## src/rtl/axis_fork_ctrl_pkg.sv

```systemverilog
`default_nettype none
// ----------------------------------------------------------------------------
// axis_fork_ctrl_pkg : state encoding and header field positions
// Rev 1.0
// ----------------------------------------------------------------------------
package axis_fork_ctrl_pkg;

  typedef enum logic [1:0] {
    ST_IDLE = 2'd0,
    ST_CFG  = 2'd1,
    ST_PASS = 2'd2,
    ST_DROP = 2'd3
  } state_e;

  localparam int HDR_MASK_LSB = 0;

  // The mode bit sits directly above the destination mask.
  function automatic int hdr_mode_bit(input int m_count);
    return HDR_MASK_LSB + m_count;
  endfunction

endpackage
`default_nettype wire

```

## src/rtl/axis_fork_ctrl_if.sv

```systemverilog
`default_nettype none
// ----------------------------------------------------------------------------
// axis_fork_ctrl_if : AXI-Stream data/handshake bundle
// Rev 1.0
// ----------------------------------------------------------------------------
interface axis_fork_ctrl_if #(
  parameter int DATA_WIDTH = 64
);
  logic [DATA_WIDTH-1:0] tdata;
  logic                  tlast;
  logic                  tvalid;
  logic                  tready;

  modport master (output tdata, output tlast, output tvalid, input  tready);
  modport slave  (input  tdata, input  tlast, input  tvalid, output tready);
endinterface
`default_nettype wire

```

## src/rtl/axis_fork_ctrl_hdr_decode.sv

```systemverilog
`default_nettype none
// ----------------------------------------------------------------------------
// axis_fork_ctrl_hdr_decode : routing header -> effective mask, mode, empty flag
// Rev 1.0
// ----------------------------------------------------------------------------
module axis_fork_ctrl_hdr_decode
  import axis_fork_ctrl_pkg::*;
#(
  parameter int M_COUNT    = 4,
  parameter int DATA_WIDTH = 64
) (
  input  logic [DATA_WIDTH-1:0] hdr_i,
  input  logic [M_COUNT-1:0]    port_en_i,
  output logic [M_COUNT-1:0]    emask_o,
  output logic                  mode_o,
  output logic                  empty_o
);

  localparam int HDR_MODE_BIT = hdr_mode_bit(M_COUNT);

  assign emask_o = hdr_i[HDR_MASK_LSB +: M_COUNT] & port_en_i;
  assign mode_o  = hdr_i[HDR_MODE_BIT];
  assign empty_o = (emask_o == '0);

  // Header bits above the mode bit carry no meaning for routing.
  generate
    if (DATA_WIDTH > HDR_MODE_BIT + 1) begin : g_unused_hdr
      logic unused_hdr_bits;
      assign unused_hdr_bits = ^hdr_i[DATA_WIDTH-1:HDR_MODE_BIT+1];
    end
  endgenerate

endmodule
`default_nettype wire

```

## src/rtl/axis_fork_ctrl.sv

```systemverilog
`default_nettype none
// ----------------------------------------------------------------------------
// axis_fork_ctrl : consumes a routing header per frame and drives fork arbiter controls
// Rev 1.0
// ----------------------------------------------------------------------------
module axis_fork_ctrl
  import axis_fork_ctrl_pkg::*;
#(
  parameter int M_COUNT    = 4,
  parameter int DATA_WIDTH = 64,
  parameter int CNT_WIDTH  = 16
) (
  input  logic                 clk,
  input  logic                 rst_n,
  input  logic [M_COUNT-1:0]   cfg_port_en,
  axis_fork_ctrl_if.slave      s_axis,
  axis_fork_ctrl_if.master     m_axis,
  output logic [M_COUNT-1:0]   oen,
  output logic                 fork_enable,
  output logic [M_COUNT-1:0]   single_mask,
  output logic                 frame_done,
  output logic                 frame_drop,
  output logic [CNT_WIDTH-1:0] frame_cnt,
  output logic [CNT_WIDTH-1:0] drop_cnt
);

  state_e               state_q, state_d;
  logic [M_COUNT-1:0]   emask_q;
  logic                 mode_q;
  logic                 empty_q;
  logic [M_COUNT-1:0]   oen_q;
  logic                 fork_q;
  logic [M_COUNT-1:0]   single_q;
  logic                 done_q, drop_q;
  logic [CNT_WIDTH-1:0] fcnt_q, dcnt_q;

  logic [M_COUNT-1:0]   hdr_emask;
  logic                 hdr_mode, hdr_empty;
  logic                 s_ready, m_valid;
  logic                 done_set, drop_set, hdr_take;

  axis_fork_ctrl_hdr_decode #(
    .M_COUNT    (M_COUNT),
    .DATA_WIDTH (DATA_WIDTH)
  ) u_hdr_decode (
    .hdr_i     (s_axis.tdata),
    .port_en_i (cfg_port_en),
    .emask_o   (hdr_emask),
    .mode_o    (hdr_mode),
    .empty_o   (hdr_empty)
  );

  always_ff @(posedge clk or negedge rst_n) begin
    if (!rst_n) state_q <= ST_IDLE;
    else        state_q <= state_d;
  end

  always_comb begin
    state_d = state_q;
    unique case (state_q)
      ST_IDLE: if (hdr_take) state_d = ST_CFG;
      ST_CFG:  state_d = empty_q ? ST_DROP : ST_PASS;
      ST_PASS: if (done_set) state_d = ST_IDLE;
      ST_DROP: if (drop_set) state_d = ST_IDLE;
      default: state_d = ST_IDLE;
    endcase
  end

  // A header carrying tlast is a complete (empty) frame and is dropped in place.
  always_comb begin
    s_ready  = 1'b0;
    m_valid  = 1'b0;
    done_set = 1'b0;
    drop_set = 1'b0;
    hdr_take = 1'b0;
    unique case (state_q)
      ST_IDLE: begin
        s_ready  = 1'b1;
        hdr_take = s_axis.tvalid & ~s_axis.tlast;
        drop_set = s_axis.tvalid &  s_axis.tlast;
      end
      ST_CFG: ;
      ST_PASS: begin
        s_ready  = m_axis.tready;
        m_valid  = s_axis.tvalid;
        done_set = s_axis.tvalid & m_axis.tready & s_axis.tlast;
      end
      ST_DROP: begin
        s_ready  = 1'b1;
        drop_set = s_axis.tvalid & s_axis.tlast;
      end
      default: ;
    endcase
  end

  always_ff @(posedge clk or negedge rst_n) begin
    if (!rst_n) begin
      emask_q  <= '0;
      mode_q   <= 1'b0;
      empty_q  <= 1'b1;
      oen_q    <= '0;
      fork_q   <= 1'b0;
      single_q <= '0;
      done_q   <= 1'b0;
      drop_q   <= 1'b0;
      fcnt_q   <= '0;
      dcnt_q   <= '0;
    end else begin
      if (hdr_take) begin
        emask_q <= hdr_emask;
        mode_q  <= hdr_mode;
        empty_q <= hdr_empty;
      end
      // Arbiter controls only move in CFG, between frames.
      if (state_q == ST_CFG) begin
        oen_q    <= emask_q;
        fork_q   <= mode_q;
        single_q <= mode_q ? '0 : emask_q;
      end
      done_q <= done_set;
      drop_q <= drop_set;
      if (done_set) fcnt_q <= fcnt_q + 1'b1;
      if (drop_set && (dcnt_q != '1)) dcnt_q <= dcnt_q + 1'b1;
    end
  end

  assign s_axis.tready = s_ready;
  assign m_axis.tvalid = m_valid;
  assign m_axis.tdata  = s_axis.tdata;
  assign m_axis.tlast  = s_axis.tlast;

  assign oen         = oen_q;
  assign fork_enable = fork_q;
  assign single_mask = single_q;
  assign frame_done  = done_q;
  assign frame_drop  = drop_q;
  assign frame_cnt   = fcnt_q;
  assign drop_cnt    = dcnt_q;

endmodule
`default_nettype wire

```

## src/flat_wrapper.sv

```systemverilog
// flat-port wrapper written by rule: the top's interface ports become plain ports
module axis_fork_ctrl_flat import axis_fork_ctrl_pkg::*;
#(
  parameter int M_COUNT    = 4,
  parameter int DATA_WIDTH = 64,
  parameter int CNT_WIDTH  = 16
)
  (clk, rst_n, cfg_port_en, oen, fork_enable, single_mask, frame_done, frame_drop, frame_cnt, drop_cnt, s_axis_tdata, s_axis_tlast, s_axis_tvalid, s_axis_tready, m_axis_tdata, m_axis_tlast, m_axis_tvalid, m_axis_tready);
  axis_fork_ctrl_if #(.DATA_WIDTH(DATA_WIDTH)) s_axis_i ();
  axis_fork_ctrl_if #(.DATA_WIDTH(DATA_WIDTH)) m_axis_i ();
  input  logic clk;
  input  logic rst_n;
  input  logic [M_COUNT-1:0] cfg_port_en;
  output logic [M_COUNT-1:0] oen;
  output logic fork_enable;
  output logic [M_COUNT-1:0] single_mask;
  output logic frame_done;
  output logic frame_drop;
  output logic [CNT_WIDTH-1:0] frame_cnt;
  output logic [CNT_WIDTH-1:0] drop_cnt;
  input wire logic [$bits(s_axis_i.tdata)-1:0] s_axis_tdata;
  input wire logic [$bits(s_axis_i.tlast)-1:0] s_axis_tlast;
  input wire logic [$bits(s_axis_i.tvalid)-1:0] s_axis_tvalid;
  output wire logic [$bits(s_axis_i.tready)-1:0] s_axis_tready;
  output wire logic [$bits(m_axis_i.tdata)-1:0] m_axis_tdata;
  output wire logic [$bits(m_axis_i.tlast)-1:0] m_axis_tlast;
  output wire logic [$bits(m_axis_i.tvalid)-1:0] m_axis_tvalid;
  input wire logic [$bits(m_axis_i.tready)-1:0] m_axis_tready;
  assign s_axis_i.tdata = s_axis_tdata;
  assign s_axis_i.tlast = s_axis_tlast;
  assign s_axis_i.tvalid = s_axis_tvalid;
  assign s_axis_tready = s_axis_i.tready;
  assign m_axis_tdata = m_axis_i.tdata;
  assign m_axis_tlast = m_axis_i.tlast;
  assign m_axis_tvalid = m_axis_i.tvalid;
  assign m_axis_i.tready = m_axis_tready;
  axis_fork_ctrl #(.M_COUNT(M_COUNT), .DATA_WIDTH(DATA_WIDTH), .CNT_WIDTH(CNT_WIDTH)) u_core (.clk(clk), .rst_n(rst_n), .cfg_port_en(cfg_port_en), .s_axis(s_axis_i), .m_axis(m_axis_i), .oen(oen), .fork_enable(fork_enable), .single_mask(single_mask), .frame_done(frame_done), .frame_drop(frame_drop), .frame_cnt(frame_cnt), .drop_cnt(drop_cnt));
endmodule
```

## config.mk

```make
export PLATFORM = ihp-sg13g2
export DESIGN_NAME = axis_fork_ctrl_flat
export DESIGN_NICKNAME = d
export VERILOG_FILES = /design/src/rtl/axis_fork_ctrl_pkg.sv /design/src/rtl/axis_fork_ctrl_if.sv /design/src/rtl/axis_fork_ctrl_hdr_decode.sv /design/src/rtl/axis_fork_ctrl.sv /design/src/flat_wrapper.sv
export SDC_FILE = /design/constraint.sdc
export NUM_CORES = 1
export LEC_CHECK = 0
export CORE_UTILIZATION = 30
export DETAILED_ROUTE_END_ITERATION = 12
export DONT_BUFFER_PORTS = 1
export GPL_ROUTABILITY_DRIVEN = 0
export SKIP_CTS_REPAIR_TIMING = 1
export SLEW_MARGIN = 20
export SYNTH_ARGS = -nofsm -noshare
export SYNTH_HDL_FRONTEND = slang
export SYNTH_HIERARCHICAL = 1
export SYNTH_SLANG_ARGS = --single-unit
```

## constraint.sdc

```tcl
create_clock -name clk -period 2.32 [get_ports clk]
set_input_delay 0.464 -clock clk [delete_from_list [all_inputs] [get_ports clk]]
set_output_delay 0.464 -clock clk [all_outputs]
set_load 0.01 [all_outputs]
```

==> metrics.md, run 1 <==
| Metric | Value |
|---|---|
| Status | finished, final reports clean |
| Number of max-cap violations | 0 |
| Synth area leader | dfrbpq_1 |
| Final nets | 288 |
| Routed Antenna Nets | 0 |
| Routed length on Metal3 | 3.33 mm |
| CTS Buf Count | 9 |
| Setup TNS | 0 ns |
| Total power | 2.26 mW |
| Startpoint Class | register |
| Commonest non-fill, non-tap cell in the layout | dfrbpq_1 |
| Crit Path Category | reg -> out |
| Synth Instances | 272 |
| N_taps | 0 |
| Initial antenna violation count | 0 |
| Routed length on Metal4 | 111 um |
| GR peak layer | Metal2 |
| DIE AREA | approximately 0.025 sq mm |
| Total GRT Usage | approximately 3.8% |
| Mean Syn Cell Area | 17.1 sq um |
| Routed WL | 7.16 mm |
| Min-Delay Path Class | reg -> reg |
| Root Driver | buf_4 |
| Synth-to-Final Area Change | -7.61% |
| Starting density of the core | 31.0% |
| GR Layer Usage Metal2 | 9.29% |
| Final setup fails | 0 |
| Seq/Total Area, Yosys | a little over half |
| Skew-Pair Late Insertion Delay | 0.23 ns |
| Max-fanout violation count | 0 |
| Worst Path Max Fanout | 8 |
| Clock transition at the registers of the reported paths | 0.05 ns |
| Metal4 Use GR | less than 1% |
| WL/cell | 32.8 um |
| Most frequent cells in the layout | 51 x dfrbpq_1, 17 x xnor2_1, 15 x nand2_1, 15 x nand3_1 |
| Buffers on Ports | 0 |
| Syn_nets | ~350 |
| Area contributors post-synth | dfrbpq_1 54%, buf_1 11%, mux2_1 5.5% |
| CP required | between 1.5 and 2 ns |
| Mapped Area | 0.00465 sq mm |
| Final Cycle Share | between 60 and 70% |
| Antenna Cells | 0 |
| Die width | 160 um |
| IO Count | 183 |
| Tightest Pin Transition | 0.394 ns |
| GR Util Metal3 | 6.15% |
| Post-DP HPWL | 5.51 mm |
| Yosys top cell area share | 53.7% |
| Overflow after GRT | 0 |
| Core ar. | around 0.015 sq mm |
| Via/cell ratio | between 6 and 7 |
| # rows | 32 |
| H-Tree Depth | 3 |
| Final Max Tran Viols | 0 |
| Skew final | roughly 0.0071 ns |
| First-pass GRT wire length | 10.8 mm |
| CTS sink cnt | 51 |
| Worst IR Drop VDD | 5.69 mV |
| RSZ-0062 raised after global routing | no |
| Synth cell types | 26 |
| #FFs+latches synth | 51 |
| CTS tree | done |
| Power Density | ~530 mW/mm^2 |
| Die height | 160 um |
| Fin. Hold Viols | 0 |
| Metal2 Wirelength | 3.71 mm |
| Clk buf depth | 2 |
| Min Clock Period, post-route | ~1.4 ns |
| Initial DRC Count | 63 |
| Vias in the first global route | 1508 |
| Max-slew headroom | 84.3% |
| Lkg Pwr | slightly below 700 nW |
| Drt pass-1 iters | 4 |
| Routed via count | 1501 |
| Largest net degree at the start of global routing | 52 |
| Worst Setup End Kind | primary output |
| Layout cell share with drive strength beyond 1 | approximately 6.4% |
| DR DRC count | 0 |
| Worst EP arrival | 0.95 ns |
| Synth warnings | 5 |
| Peak Freq | 0.708 GHz |
## cell type report
class / count / area (sq um)
fill: 984 / 10700
sequential: 51 / 2500
multi-input combinational: 142 / 1570
clock buffer: 9 / 131
inverter: 8 / 43.5
clock inverter: 5 / 27.2
timing repair buffer: 3 / 21.8
## where the power goes
part	switching, mW	internal [mW]
clock network	0.190	0.150
registers	0.172	1.48
logic	0.119	0.145
## sequential cells by signal, summed over array words and instances (netlist names)
name,flops
u_core/mode_q,1
u_core/single_mask,4
u_core/frame_drop,1
u_core/frame_done,1
u_core/drop_cnt,16
u_core/oen,4
u_core/emask_q,4
u_core/empty_q,1
u_core/fork_enable,1
u_core/frame_cnt,16
u_core/state_q,2
## cells by family after synthesis
kind of cell / after synthesis / share of synthesized area [%]
AND/OR/NAND/NOR: 87 / 17.5
buffers and inverters: 79 / 12.4
flip-flops: 51 / 53.7
XOR/XNOR: 24 / 7.49
AO/OA/AOI/OAI: 17 / 3.39
multiplexers: 14 / 5.46
## worst paths after layout
path	cells past startpoint	end	slack [ns]	startpoint
min	2	u_core/empty_q	0.29	u_core/empty_q
min in group asynchronous	0	u_core/frame_cnt[11]	0.33	rst_n
max reg2reg	5	u_core/frame_cnt[13]	0.94	u_core/state_q[1]
max	3	s_axis_tready	0.91	u_core/state_q[0]
max in group asynchronous	0	u_core/oen[2]	1.95	rst_n
min reg2reg	2	u_core/empty_q	0.29	u_core/empty_q
## cell usage after synthesis (all sizes together)
cell / n
a21o: 1
a21oi: 6
and2: 11
and3: 2
and4: 2
buf: 71
dfrbpq: 51
inv: 8
mux2: 14
nand2: 15
nand2b: 7
nand3: 15
nand3b: 1
nand4: 9
nor2: 14
nor3: 6
nor4: 4
o21ai: 10
or3: 1
xnor2: 17
xor2: 7
## metal layers
metal / part of all wire [%] / vias to the layer above
Metal1: - / 767
Metal2: 52 / 693
Metal3: 47 / 39
Metal4: 1.6 / 2
Metal5: 0.014 / -
## worst max-delay path, cell delays in order (launching register included)
cell and delay (ns):
dfrbpq_1 0.27, nand2b_1 0.27, o21ai_1 0.09, inv_1 0.08
## per-stage QoR
step	util (%)	hold slack (ns)	setup slack, ns	area [sq um]	instances
2_1_floorplan	-	0.263	0.998	4650	272
3_3_place_gp	27.6	0.283	0.797	4140	204
3_5_place_dp	27.6	0.283	0.756	4140	204
4_1_cts	28.7	0.297	0.909	4300	218
5_1_grt	28.7	0.323	0.779	4300	218
6_report	28.7	0.291	0.908	4300	218
Note: power is estimated with default switching activity, not from simulation.
==> inputs of run 2 (changes only) <==
- clock period: 2.32 -> 1.31 ns (I/O delays scaled with it)
==> run 2 against run 1 <==
  * Hold slack got worse by 0.16 ns
  * Clock power rose by 76%
  * Register-to-register slack got worse by 0.79 ns
  * Global-route usage rose by 0.15 points
  * Final area rose by 2.8%
  * Non-clock buffer count rose by 15
  * Combinational power rose by 100%
  * Critical path type is now reg -> reg
  * Highest routed layer unchanged
==> metrics.md, run 2 (synthesis gave the netlist of run 1 again) <==
| Metric | Value |
|---|---|
| Status | finished, final reports clean (unchanged) |
| Initial DRC Count | 73 (was 63) |
| Overflow after GRT | 0 (unchanged) |
| WHS | 0.127 ns (was 0.291 ns) |
| Clock transition at the registers of the reported paths | 0.05 ns (about the same) |
| Routed WL | 7.41 mm (was 7.16 mm) |
| Vias in the first global route | 1580 (was 1508) |
| Peak Freq | 0.860 GHz |
| Number of max-cap violations | 0 (unchanged) |
| Worst path slowest cell | dfrbpq_1 (unchanged) |
| Largest net degree at the start of global routing | 52 (unchanged) |
| Starting density of the core | 31.0% (unchanged) |
| Worst R2R Start | u_core/drop_cnt[0] (was u_core/state_q[1]) |
| Commonest non-fill, non-tap cell in the layout | dfrbpq_1 (unchanged) |
| Antenna Cells | 0 (unchanged) |
| Power Density | 914 mW/mm^2 (was 525 mW/mm^2) |
| Skew final | 0.00364 ns (was 0.00715 ns) |
| Final Cycle Share | 88.7% |
| CP delay by family, top | simple AND/OR/NAND/NOR gates (was flip-flops) |
| Total power | 4.04 mW (was 2.26 mW) |
| Worst reg2reg path depth | 5 (unchanged) |
| Crit Path Category | reg -> reg (was reg -> out) |
| R2R setup slack | 0.15 ns (was 0.94 ns) |
| N_taps | 0 (unchanged) |
| First-pass GRT wire length | 11.2 mm (was 10.8 mm) |
| Top sig layer | Metal5 (unchanged) |
| CTS tree | done (unchanged) |
| CP required | 1.43 ns (was 1.86 ns) |
| Final core utilization | 29.5% (was 28.7%) |
| IO Count | 183 (unchanged) |
| Metal2 Wirelength | 3.88 mm (was 3.71 mm) |
| Routed via count | 1595 (was 1501) |
| Tightest Pin Transition | 0.320 ns (was 0.394 ns) |
| Startpoint Class | register (unchanged) |
| Die height | 160 um (unchanged) |
| CTS Buf Count | 9 (unchanged) |
| Setup TNS | 0 ns (unchanged) |
| Root Driver | buf_4 (unchanged) |
| Skew-Pair Late Insertion Delay | 0.23 ns (about the same) |
| Final Max Tran Viols | 0 (unchanged) |
| Die width | 160 um (unchanged) |
| Max-slew headroom | 87.2% (was 84.3%) |
| # rows | 32 (unchanged) |
| Most frequent cells in the layout | 51 x dfrbpq_1, 18 x buf_1, 17 x xnor2_1 (was 51 x dfrbpq_1, 17 x xnor2_1, 15 x nand2_1, 15 x nand3_1) |
| Routed length on Metal3 | 3.43 mm (was 3.33 mm) |
| Worst Path Buf+Inv | 1 (unchanged) |
| Final setup fails | 0 (unchanged) |
| Drt pass-1 iters | 4 (unchanged) |
| Final nets | 303 (was 288) |
| Min-Delay Path Class | in -> async (was reg -> reg) |
| Synth-to-Final Area Change | -5.03% (was -7.61%) |
| DIE AREA | 0.0254 sq mm (unchanged) |
| Worst Setup End Kind | register (was primary output) |
| Crit Reg-Reg Endpoint | u_core/drop_cnt[12] (was u_core/frame_cnt[13]) |
| Fin. Hold Viols | 0 (unchanged) |
| Initial antenna violation count | 0 (unchanged) |
| Worst IR Drop VDD | 9.04 mV (was 5.69 mV) |
| RSZ-0062 raised after global routing | no (unchanged) |
| Routed Antenna Nets | 0 (unchanged) |
| CP max stage delay | 0.24 ns (was 0.27 ns) |
| Worst-path cell chain | and4_1, nand4_1, buf_1, nor4_1, xor2_1 (was nand2b_1, o21ai_1, inv_1) |
| Min Clock Period, post-route | 1.16 ns |
| Routed length on Metal4 | 98 um (was 111 um) |
| Clk buf depth | 2 (unchanged) |
| Core ar. | 0.0150 sq mm (unchanged) |
| Worst Path Max Fanout | 6 (was 8) |
| Post-DP HPWL | 5.72 mm (was 5.51 mm) |
| Max-fanout violation count | 0 (unchanged) |
| Dpl ws | 0.147 ns (was 0.756 ns) |
| CTS sink cnt | 51 (unchanged) |
| Layout cell share with drive strength beyond 1 | 6.44% (was 6.42%) |
| Via/cell ratio | 6.85 (was 6.89) |
| Setup slack after layout | 0.148 ns (was 0.908 ns) |
| Total GRT Usage | 3.98% (was 3.83%) |
| Lkg Pwr | 677 nW (was 684 nW) |
| H-Tree Depth | 3 (unchanged) |
| Buffers on Ports | 0 (unchanged) |
| Worst EP arrival | 1.28 ns (was 0.95 ns) |
| WL/cell | 31.8 um (was 32.8 um) |
| DR DRC count | 0 (unchanged) |
==> run 2: cell types whose count changed in the layout (fill, tap and decap cells not counted), sizes merged <==
cell,previous run,this run
buf,12,27
==> run 2: layout make-up <==
class	count	area (sq um)
Clock inverter	5	27.2
Clock buffer	9	131
Timing Repair Buffer	18	131
Fill cell	986	10600
Multi-Input combinational cell	142	1590
Sequential cell	51	2500
Inverter	8	43.5
==> run 2: worst max path at each step <==
stage | from | endpoint | slack [ns] | cells after the start
final | u_core/drop_cnt[0] | u_core/drop_cnt[12] | 0.15 | 5
after global placement | s_axis_tlast | u_core/drop_cnt[12] | 0.15 | 5
after floorplan | s_axis_tlast | u_core/drop_cnt[12] | 0.19 | 4
after global routing | u_core/drop_cnt[0] | u_core/drop_cnt[12] | 0.03 | 5
after CTS | u_core/drop_cnt[0] | u_core/drop_cnt[12] | 0.13 | 5
after detailed placement | s_axis_tlast | u_core/drop_cnt[12] | 0.15 | 5
==> run 2: worst reg2reg max path, delay by kind of cell (launching register included) <==
| kind | cells | stage delay [ns] |
|---|---|---|
| DFF | 1 | 0.24 |
| and+or+nand+nor | 3 | 0.51 |
| xor gates and xnor gates | 1 | 0.13 |
| buffers and inverters | 1 | 0.16 |
==> run 2: routing by layer <==
| layer | up-vias | track usage, % |
|---|---|---|
| Metal1 | 801 | - |
| Metal2 | 748 | 9.59 |
| Metal3 | 44 | 6.46 |
| Metal4 | 2 | 0.265 |
| Metal5 | - | 0 |
==> run 2: through the flow <==
step,std cells,cell area (sq um)
floorplan,272,4650
global placement,218,4240
detailed placement,218,4240
CTS,232,4400
global route,233,4420
finish,233,4420
==> run 2: power by group <==
part / switching, mW / internal [mW]
clock network: 0.334 / 0.265
logic: 0.260 / 0.280
registers: 0.277 / 2.62
total: 0.870 / 3.17
